<file path="src/rtl/regaccess_burst_pkg.sv">
// regaccess_burst_pkg: FSM state encoding and header-width derivation shared by the block
package regaccess_burst_pkg;
  typedef enum logic [1:0] {IDLE, HDR, WDATA, RDATA} state_t;
  function automatic int hdr_w(input int addr_w);
    return addr_w + 2;
  endfunction
endpackage

</file>
<file path="src/rtl/spi_shift_w.sv">
// spi_shift_w: synchronised SPI mode-0 shift engine with runtime frame length and frame-done pulse
module spi_shift_w #(
  parameter int W  = 9,
  parameter int LW = $clog2(W + 1)
) (
  input  logic          clk,
  input  logic          rst,
  input  logic          ss,
  input  logic          sck,
  input  logic          mosi,
  input  logic          en,
  input  logic          load,
  input  logic [LW-1:0] len,
  input  logic [W-1:0]  load_data,
  output logic          ss_s,
  output logic          done,
  output logic          miso,
  output logic [W-1:0]  frame
);
  logic ss_m, sck_m, sck_s, sck_q, mosi_m, mosi_s, rise, fall, last;
  logic [LW-1:0] cnt;
  logic [W-1:0] tx;
  assign rise = sck_s & ~sck_q;
  assign fall = ~sck_s & sck_q;
  assign last = cnt == len - 1'b1;
  // two-flop synchronisers; ss resets low so a select already low at reset release never looks like a fall
  always_ff @(posedge clk or negedge rst)
    if (!rst) {ss_m, ss_s, sck_m, sck_s, sck_q, mosi_m, mosi_s} <= '0;
    else {ss_m, ss_s, sck_m, sck_s, sck_q, mosi_m, mosi_s} <= {ss, ss_m, sck, sck_m, sck_s, mosi, mosi_m};
  // shift in on sck rise, shift out on sck fall; a load arriving with a fall still drives its MSB
  always_ff @(posedge clk or negedge rst)
    if (!rst) begin
      {done, miso, cnt, frame, tx} <= '0;
    end else if (!en) begin
      {done, miso, cnt, frame, tx} <= '0;
    end else begin
      done <= rise && last;
      if (rise) begin
        frame <= {frame[W-2:0], mosi_s};
        cnt   <= last ? '0 : cnt + 1'b1;
      end
      if (load) begin
        miso <= fall ? load_data[W-1] : miso;
        tx   <= fall ? load_data << 1 : load_data;
      end else if (fall) begin
        miso <= tx[W-1];
        tx   <= tx << 1;
      end
    end
endmodule

</file>
<file path="src/rtl/regaccess_burst.sv">
// regaccess_burst: SPI slave bridging burst header/data frames onto a register read/write strobe bus
module regaccess_burst
  import regaccess_burst_pkg::*;
#(
  parameter int ADDR_W   = 7,
  parameter int DATA_W   = 8,
  parameter int NUM_REGS = 128
) (
  input  logic              clk,
  input  logic              rst,
  input  logic              ss,
  input  logic              sck,
  input  logic              mosi,
  output logic              miso,
  output logic [ADDR_W-1:0] addr,
  output logic              rd,
  input  logic [DATA_W-1:0] rdata,
  output logic              wr,
  output logic [DATA_W-1:0] wdata,
  output logic              busy,
  output logic              err
);
  localparam int HDR_W = hdr_w(ADDR_W);
  localparam int W     = HDR_W > DATA_W ? HDR_W : DATA_W;
  localparam int LW    = $clog2(W + 1);
  localparam logic [ADDR_W:0]   NREG = (ADDR_W + 1)'(NUM_REGS);
  localparam logic [ADDR_W-1:0] LAST = ADDR_W'(NUM_REGS - 1);
  state_t st;
  logic ss_s, ss_q, done, rd_q, inc, bad;
  logic [W-1:0] frame, ld;
  logic [LW-1:0] len;
  logic [ADDR_W-1:0] nxt, h_addr;
  // frame length, next address and left-aligned read data for the shift engine
  always_comb begin
    len    = st == HDR ? LW'(HDR_W) : LW'(DATA_W);
    h_addr = frame[ADDR_W-1:0];
    bad    = {1'b0, h_addr} >= NREG;
    nxt    = !inc ? addr : (addr == LAST ? '0 : addr + 1'b1);
    ld     = W'(rdata) << (W - DATA_W);
  end
  spi_shift_w #(.W(W), .LW(LW)) u_shift (
    .clk(clk), .rst(rst), .ss(ss), .sck(sck), .mosi(mosi),
    .en(st != IDLE), .load(rd_q), .len(len), .load_data(ld),
    .ss_s(ss_s), .done(done), .miso(miso), .frame(frame)
  );
  // transaction FSM with registered strobes; rdata is loaded one cycle after each rd
  always_ff @(posedge clk or negedge rst)
    if (!rst) begin
      st <= IDLE;
      {ss_q, rd, rd_q, wr, busy, err, inc} <= '0;
      addr  <= '0;
      wdata <= '0;
    end else begin
      ss_q <= ss_s;
      rd   <= 1'b0;
      wr   <= 1'b0;
      rd_q <= rd;
      if (wr) addr <= nxt;
      if (ss_s) begin
        st   <= IDLE;
        busy <= 1'b0;
      end else case (st)
        IDLE: if (ss_q) begin
          st  <= HDR;
          err <= 1'b0;
        end
        HDR: if (done) begin
          st   <= frame[HDR_W-1] ? WDATA : RDATA;
          inc  <= frame[HDR_W-2];
          addr <= h_addr;
          busy <= 1'b1;
          err  <= bad;
          rd   <= !frame[HDR_W-1] && !bad;
        end
        WDATA: if (done) begin
          wr    <= !err;
          wdata <= frame[DATA_W-1:0];
        end
        RDATA: if (done) begin
          addr <= nxt;
          rd   <= !err;
        end
        default: st <= IDLE;
      endcase
    end
endmodule

</file>
<file path="config.mk">
export PLATFORM = ihp-sg13g2
export DESIGN_NAME = regaccess_burst
export DESIGN_NICKNAME = d
export VERILOG_FILES = /design/src/rtl/regaccess_burst_pkg.sv /design/src/rtl/spi_shift_w.sv /design/src/rtl/regaccess_burst.sv
export SDC_FILE = /design/constraint.sdc
export NUM_CORES = 1
export LEC_CHECK = 0
export ABC_AREA = 1
export BUFFER_PORTS_ARGS = -buffer_cell sg13g2_buf_2
export CAP_MARGIN = 15
export CORE_AREA = 20 20 102 113
export CTS_BUF_LIST = sg13g2_buf_4 sg13g2_buf_8
export DETAILED_ROUTE_END_ITERATION = 12
export DIE_AREA = 0 0 122 133
export HOLD_SLACK_MARGIN = 0.06
export PLACE_DENSITY = 0.88
export SLEW_MARGIN = 5
export SYNTH_ARGS = -nofsm -noshare
export SYNTH_HDL_FRONTEND = slang
export SYNTH_SLANG_ARGS = --single-unit
</file>
<file path="constraint.sdc">
create_clock -name clk -period 2.45 [get_ports clk]
set_input_delay 0.6125 -clock clk [delete_from_list [all_inputs] [get_ports clk]]
set_output_delay 0.6125 -clock clk [all_outputs]
set_load 0.01 [all_outputs]
</file>
; Word level (Yosys, flattened, before mapping)
; Index checks and enable logic that the tools add are counted.
[totals]
in_bits = 13
reg_bits = 55
out_inout_bits = 20
[classes]
eq_ne = 12
n_bitwise = 5
n_addsub = 3
mux = 39
reduce_logical = 14
[ops]
columns = cell, n
row1 = 9-bit two-way mux, 6
row2 = 7-bit two-way mux, 6
row3 = 1-bit two-way mux, 17
row4 = 7-bit one-hot mux with 2 select lines, 1
row5 = 4-bit two-way mux, 3
row6 = 3-bit AND reduction, 3
row7 = 2-bit nonzero test, 4
row8 = "7-bit by 1-bit adder with 7-bit output, second input constant", 1
row9 = "7-bit == test, second input constant", 1
row10 = 2-bit two-way mux, 3
row11 = "2-bit inequality test, second input constant", 3
row12 = "4-bit by 1-bit adder with 4-bit output, second input constant", 1
row13 = "2-bit == test, second input constant", 2
row14 = 4-bit == test, 1
row15 = 1-bit one-hot mux with 2 select lines, 2
row16 = 2-bit one-hot mux with 2 select lines, 1
row17 = 4-bit AND reduction, 1
row18 = "4-bit by 1-bit subtractor with 4-bit output, second input constant", 1
row19 = "3-bit by 1-bit inequality test with 1-bit output, second input constant", 1
row20 = "3-bit by 2-bit inequality test with 1-bit output, second input constant", 1
row21 = "3-bit inequality test, second input constant", 1
row22 = 1-bit NOT, 3
row23 = 3-bit nonzero test, 1
row24 = 1-bit bitwise AND, 2
row25 = other kinds (6), 7

; Logic depth before layout (Yosys ltp)
; Gate-level depths: netlist of run 1.
[logic_depth]
depth_word = 7
ltp_mapped = 9
depth_no_buf = 9

; By module
; From an unflattened synthesis of run 1, not the netlist that was laid out.
[unflattened]
hier_cells = 299
area_unflattened_um2 = 4808.1
[by_module_without_submodules]
columns = mod, cells_each, seq_area_each_um2, n_inst, area_per_inst_um2
row1 = spi_shift_w, 162, 1518.7, 1, 2672.6
row2 = regaccess_burst, 137, 1126.7, 1, 2135.5

; Worst setup path before layout of run 1
; No wires, ideal clock.
[synth_timing]
path_kind = reg2reg
from = reg addr[0]
to = reg addr[6]
n_path_buf = 0
path_stages_with_launch = 10
slack_ns = 1.384
arrival_ns = 0.947
cell_sequence = dfrbpq_1 nand3_1 nor3_2 nand3_1 nand2_1 nand3_1 nand3_1 nand2_1 nand2_1 nand2_1
[synth_between]
elab_chain_len = 7
[synth_rtl]
columns = element, line
row1 = "start, declared", regaccess_burst.sv:15  ; output logic [ADDR_W-1:0] addr,
row2 = "start signal, assigned", regaccess_burst.sv:58  ; if (wr) addr <= nxt;
row3 = "start signal, assigned", regaccess_burst.sv:70  ; addr <= h_addr;
row4 = "start signal, assigned", regaccess_burst.sv:80  ; addr <= nxt;
row5 = 7-bit by 1-bit adder with 7-bit output or 7-bit == test (tied branches), regaccess_burst.sv:38  ; nxt = !inc ? addr : (addr == LAST ? '0 : addr + 1'b1);
row6 = 7-bit two-way mux (*) (2 in series), regaccess_burst.sv:38
row7 = 7-bit two-way mux, regaccess_burst.sv:58
row8 = "7-bit two-way mux, on equally long branches", "regaccess_burst.sv:79, regaccess_burst.sv:67"
row9 = 7-bit one-hot mux with 2 select lines, regaccess_burst.sv:62  ; end else case (st)
row10 = 7-bit two-way mux (*), regaccess_burst.sv:59  ; if (ss_s) begin
; Every way passes the cells marked *; elsewhere a longest branch is shown, timed or not.
; A chain may end at the register's enable or synchronous reset.

; Final worst setup path of run 1
[layout_timing]
from = reg st[1]
to = reg u_shift.tx[2]
[layout_between]
elab_chain_len = 2
[layout_rtl]
columns = element, line
row1 = "start, declared", regaccess_burst.sv:28  ; state_t st;
row2 = "start signal, assigned", regaccess_burst.sv:68  ; st <= frame[HDR_W-1] ? WDATA : RDATA;
row3 = 2-bit nonzero test (*), regaccess_burst.sv:43  ; .en(st != IDLE), .load(rd_q), .len(len), .load_data(ld),
row4 = 3-bit inequality test (no line) or 9-bit two-way mux (tied branches), --
row5 = "end signal, assigned", spi_shift_w.sv:44  ; tx <= fall ? load_data << 1 : load_data;
row6 = "end signal, assigned", spi_shift_w.sv:47  ; tx <= tx << 1;
row7 = "end, declared", spi_shift_w.sv:22  ; logic [W-1:0] tx;
; Marks and branches as above.

==> flow_summary.toml, run 1 <==
[cts]
hold_buffers = 0
cts-buffers-inserted = 9
htree_levels = 3
cts_sinks = 53
clk_path_buf_depth = 2
clock_latency_ps = 220
postCtsSetupBuffers = 0
tritoncts = "done"
cts.reportedPaths.clkPinSlew_ps = 50
post_cts_resized = 0
root_buffer = "buf_4"

[routing]
detail_route.iter0.violations = 115
drtAntennaViolNets = 0
route.detailed.drc = 0
finalWirelength_um = 7430
routedWlPerCell_um = 22.0
via_per_inst = 6.08
via_count = 2048
dr.pass1.iters = 4

[sta]
setup_viol = 0
tns_ps = 0
hold_viol = 0
min_period_ps = 1250
fanout_violations = 0
rsz0062_at_grt = "false"
max_freq_mhz = 802
tightest_slew_ps = 226
skew_ps = 4.15
period_share = 0.509
drv_slew = 0
setup_ws_ps = 1200
slew_headroom = 0.910

[final_layout]
synthToLayoutAreaGrowth_pct = 10.9
multi_input_area_um2 = 1650
final_nets = 349
final_area_um2 = 4990
drive_above_1_share = 0.134
fill_cells = 330
antennaDiodeCount = 0
layout.cells.non_filler = 337
finish.utilization = 0.703
seq_area_um2 = 2600

[run_status]
status = "finished, final reports clean"

[hold_path]
worstHoldStart = "u_shift.mosi_m$_DFF_PN0_"
min_path_type = "reg2reg"

[synthesis]
yosysUniqueCellTypes = 25
ys.flop_type = "dfrbpq_1"
syn-num-nets = 298
avgSynthCellArea_um2 = 15.8
ys_seq_area_frac = 0.577
yosysWarnings = 1
syn_area_um2 = 4500
syn_inst = 285
synth_seq_cells = 53

[critical_path]
cpMaxStageDelayCell = "dfrbpq_1"
end_kind = "flip-flop"
max_stage_delay_ps = 240
endpoint = "u_shift.tx[2]$_DFFE_PN0P_"
arrival_ps = 1360
path_cells = "nor2_2 -> nor2_1 -> inv_1 -> nor2_2 -> nor2_1 -> inv_1 -> a21oi_1 -> a21o_1"
r2r-start = "st[1]$_DFFE_PN0P_"
rrSetupSlack_ps = 1200
critPathLaunch = "st[1]$_DFFE_PN0P_"
required_ps = 2560
reg2reg_to = "u_shift.tx[2]$_DFFE_PN0P_"
r2r_cells = 8
crit_path_start_kind = "flip-flop"
critPathKind = "reg2reg"
worstPathMaxFanout = 8

[pwr]
p_leak_uw = 0.157
powerDensity_nw_per_um2 = 439
intPower_uw = 1670
p_sw_uw = 518
power_frac_seq = 0.663
ir_drop_mv = 4.72
pwr-share-comb = 0.194
clock_power_share = 0.143
swShare = 0.237

[placement]
gp_congestion = 0.497
place_area_um2 = 4840
dp_cells = 325
dpl_worst_slack_ps = 1020
io_buffers = 31
dp_hpwl_um = 5900

[floorplanning]
die_y_um = 133
initial_core_util = 0.634
ios = 33
fp-row-count = 23
die_x_um = 122
well_tap_count = 0
core_um2 = 7090
die_area_um2 = 16200

[grt]
grt_pass1_vias = 1964
grt_max_degree = 9
grt_pass1_wl_um = 11900
track_usage = 0.0663
grt-ovfl-total = 0
antenna_found_initial = 0

[job]
drv_cap = 0
-- layout by cell type (no fill, tap or decap) --
cell type / instances
dfrbpq_1: 53
a22oi_1: 2
buf_4: 9
a21o_1: 5
o21ai_1: 36
nor2_2: 4
a221oi_1: 1
inv_1: 36
xnor2_1: 2
or2_1: 1
tielo: 1
a21oi_1: 36
nor4_1: 1
nor2b_1: 1
nand4_1: 1
buf_2: 31
nand3_1: 12
nand2b_1: 3
nor3_2: 1
nand2_1: 44
xor2_1: 2
and3_1: 1
and2_1: 1
nor2_1: 34
buf_1: 18
nand3b_1: 1
-- state kept, by name, summed over array words and instances, names as in the netlist, 2 cells and up --
name and flops:
u_shift.frame 9, st 2, u_shift.tx 8, addr 7, wdata 8, u_shift.cnt 4
-- power by group through the flow --
| stage | sequential, uW | clock, uW | combinational, uW |
|---|---|---|---|
| 5_1_grt | 1460 | 350 | 480 |
| 6_report | 1450 | 314 | 424 |
| 3_5_place_dp | 1470 | 0 | 428 |
| 3_3_place_gp | 1460 | 0 | 407 |
| 2_1_floorplan | 1460 | 0 | 267 |
| 4_1_cts | 1450 | 321 | 430 |
-- worst max-delay path, delay by kind of cell (launching register included) --
| family | cells | cell delay (ps) |
|---|---|---|
| AND/OR/NAND/NOR | 4 | 500 |
| flip-flops | 1 | 240 |
| AO/OA/AOI/OAI | 2 | 200 |
| buffers and inverters | 2 | 190 |
-- cells in the mapped netlist, types with 3 or more instances --
cell type	count	area, um2
dfrbpq_1	53	2600
nand2_1	44	319
a21oi_1	36	327
o21ai_1	36	327
nor2_1	34	247
inv_1	33	180
nand3_1	12	109
buf_1	8	58.1
a21o_1	5	63.5
nor2_2	4	43.5
nand2b_1	3	27.2
-- per-stage QoR --
stage | hold WS (ps) | power (uW)
6_report | 200 | 2190
5_1_grt | 205 | 2290
4_1_cts | 202 | 2200
3_5_place_dp | 188 | 1900
3_3_place_gp | 184 | 1870
2_1_floorplan | 184 | 1730
-- logic make-up (layout without fill, tap and decap cells) --
family / after synthesis / in the layout / synth area share
AND/OR/NAND/NOR: 105 / 105 / 0.186
flip-flops: 53 / 53 / 0.577
buffers and inverters: 42 / 94 / 0.0549
AO/OA/AOI/OAI: 80 / 80 / 0.167
other: 1 / 1 / 0.00161
XOR/XNOR: 4 / 4 / 0.0129
-- layer usage --
layer   wire, um  global-route usage  share of wire
Metal2      4010               0.178           0.54
Metal5         0                   0              0
Metal4       360                   0          0.048
Metal3      3050              0.0953           0.41
-- area by class of cell --
type	instances	share of cell area
Sequential cell	53	0.520
Clock inverter	3	0.00327
Clock buffer	9	0.0262
Inverter	33	0.0360
Tie cell	1	0.00145
Multi-Input combinational cell	189	0.330
Timing Repair Buffer	49	0.0825
-- how the worst min path moves through the flow --
| stage | end | slack (ps) | cells past startpoint |
|---|---|---|---|
| floorplan | u_shift.mosi_s$_DFF_PN0_ | 180 | 0 |
| global placement | u_shift.ss_s$_DFF_PN0_ | 180 | 0 |
| detailed placement | u_shift.mosi_s$_DFF_PN0_ | 190 | 0 |
| CTS | u_shift.mosi_s$_DFF_PN0_ | 200 | 0 |
| global route | u_shift.ss_s$_DFF_PN0_ | 210 | 0 |
| finish | u_shift.mosi_s$_DFF_PN0_ | 200 | 0 |
(Power assumes the default switching activity.)
==> run 2: changes to the inputs <==
--- a/config.mk
+++ b/config.mk
@@ -8,12 +8,12 @@
 export ABC_AREA = 1
 export BUFFER_PORTS_ARGS = -buffer_cell sg13g2_buf_2
 export CAP_MARGIN = 15
-export CORE_AREA = 20 20 102 113
+export CORE_AREA = 20 20 105 117
 export CTS_BUF_LIST = sg13g2_buf_4 sg13g2_buf_8
 export DETAILED_ROUTE_END_ITERATION = 12
-export DIE_AREA = 0 0 122 133
+export DIE_AREA = 0 0 125 137
 export HOLD_SLACK_MARGIN = 0.06
-export PLACE_DENSITY = 0.88
+export PLACE_DENSITY = 0.82
 export SLEW_MARGIN = 5
 export SYNTH_ARGS = -nofsm -noshare
 export SYNTH_HDL_FRONTEND = slang
==> constraint.sdc (replaced) <==
create_clock -name clk -period 1.2 [get_ports clk]
set_input_delay 0.3 -clock clk [delete_from_list [all_inputs] [get_ports clk]]
set_output_delay 0.3 -clock clk [all_outputs]
set_load 0.01 [all_outputs]
==> run 2 against run 1 <==
Effect of this change:
- count of clock-buffer cells in the layout unchanged
- largest power group unchanged
- largest cell class unchanged
- via count down 1.9%
- first-iteration DRC count up 35%
- sequential power up 100%
- power up 110%
- global-route usage down 0.58 points
- combinational power up 110%
- critical path depth up 1
==> flow_summary.toml, run 2 (synthesis gave the netlist of run 1 again) <==
[cts]
cts_sinks = 53
clock_latency_ps = 230
cts-buffers-inserted = 9
cts.reportedPaths.clkPinSlew_ps = 50
htree_levels = 3
root_buffer = "buf_4"
clk_path_buf_depth = 2
tritoncts = "done"

[floorplanning]
ios = 33
core_um2 = 7660
initial_core_util = 0.587
fp-row-count = 24
die_y_um = 137
die_area_um2 = 17100
die_x_um = 125
well_tap_count = 0

[sta]
rsz0062_at_grt = "true"
drv_slew = 0
skew_ps = 6.05
slew_headroom = 0.918
setup_viol = 0
period_share = 0.968
fanout_violations = 0
hold_viol = 0
max_freq_mhz = 861
min_period_ps = 1160
setup_ws_ps = 38.8
tightest_slew_ps = 205

[routing]
finalWirelength_um = 7260
drtAntennaViolNets = 0
detail_route.iter0.violations = 155
routedWlPerCell_um = 21.0
wl_metal2_um = 3960
wl_metal3_um = 3080
wl_metal4_um = 213
dr.pass1.iters = 4
route.detailed.drc = 0
via_count = 2009
via_per_inst = 5.82

[grt]
track_usage = 0.0605
grt-ovfl-total = 0
antenna_found_initial = 0
grt_pass1_vias = 1948
grt_max_degree = 9
grt_pass1_wl_um = 11800

[critical_path]
critPathKind = "reg2reg"
arrival_ps = 1280
worstPathMaxFanout = 5
crit_path_start_kind = "flip-flop"
end_kind = "flip-flop"
required_ps = 1320

[run_status]
status = "finished, final reports clean"

[pwr]
powerDensity_nw_per_um2 = 885
p_leak_uw = 0.189
ir_drop_mv = 5.08

[final_layout]
final_common_cell = "dfrbpq_1"
final_nets = 357
largest-register = "u_shift.frame"
layout.cells.non_filler = 345
final_area_um2 = 5090
largest_reg_flops = 9
finish.utilization = 0.664
layout_common_cells = "dfrbpq_1, nand2_1, inv_1, a21oi_1, o21ai_1"
synthToLayoutAreaGrowth_pct = 13.2
reg_top3 = "u_shift.frame (9), u_shift.tx (8), wdata (8)"
drive_above_1_share = 0.151
antennaDiodeCount = 0
fill_cells = 370

[placement]
dpl_worst_slack_ps = 97.5
dp_hpwl_um = 5620
dp_cells = 332
gp_congestion = 0.488
io_buffers = 31
place_area_um2 = 4930

[job]
drv_cap = 0

[hold_path]
min_path_type = "in2reg"
run 2: cell types whose count changed in the layout (fill, tap and decap cells not counted), sizes merged:
cell  before  now
buf       58   66
run 2: metal layers:
metal / track usage / vias to the layer above / share of wire
Metal4: 0 / 0 / 0.029
Metal1: - / 1097 / -
Metal2: 0.160 / 868 / 0.55
Metal5: 0 / - / 0
Metal3: 0.0900 / 44 / 0.42
run 2: worst max-delay path: stages, from the launching register on:
cell	delay, ps
dfrbpq_2	220
nand3_1	120
nor3_2	170
nand3_1	130
nand2_1	70
nand3_1	120
nand3_1	80
nand2_1	70
nand2_1	50
nand2_1	40
run 2: worst paths after layout:
check / from / to / slack [ps] / depth (start not counted)
min: mosi / u_shift.mosi_m$_DFF_PN0_ / 150 / 1
min in group asynchronous: rst / wdata[1]$_DFFE_PN0P_ / 320 / 1
max: addr[0]$_DFF_PN0_ / addr[6]$_DFF_PN0_ / 40 / 9
max reg2reg: addr[0]$_DFF_PN0_ / addr[6]$_DFF_PN0_ / 40 / 9
max in group asynchronous: rst / u_shift.cnt[1]$_DFFE_PN0P_ / 590 / 3
min reg2reg: u_shift.ss_m$_DFF_PN0_ / u_shift.ss_s$_DFF_PN0_ / 200 / 0
run 2: report_power, final:
| part | switching [uW] | internal (uW) | total [uW] |
|---|---|---|---|
| Combinational | 543 | 344 | 887 |
| Sequential | 155 | 2810 | 2960 |
| Clock | 370 | 284 | 655 |
run 2: through the flow:
stage	total power, uW	hold WS, ps	TNS (ps)
final	4510	154	0
after global routing	4730	126	-47.4
after CTS	4520	140	0
after detailed placement	3880	185	0
after global placement	3840	184	0
after floorplan	3540	184	0
run 2: layout make-up:
class	count	area, um2	share of cell area
tie	1	7.26	0.00143
clock inverter	3	16.3	0.00321
sequential	53	2600	0.511
inverter	33	180	0.0353
multi-input combinational	189	1650	0.324
timing repair buffer	57	506	0.0994
clock buffer	9	131	0.0257
run 2: timing repair:
item,CTS,global route
hold endpoints to repair,0,0
setup buffers,0,1
hold buffers,0,0
endpoints found under the setup margin,0,2
resized for setup,0,3
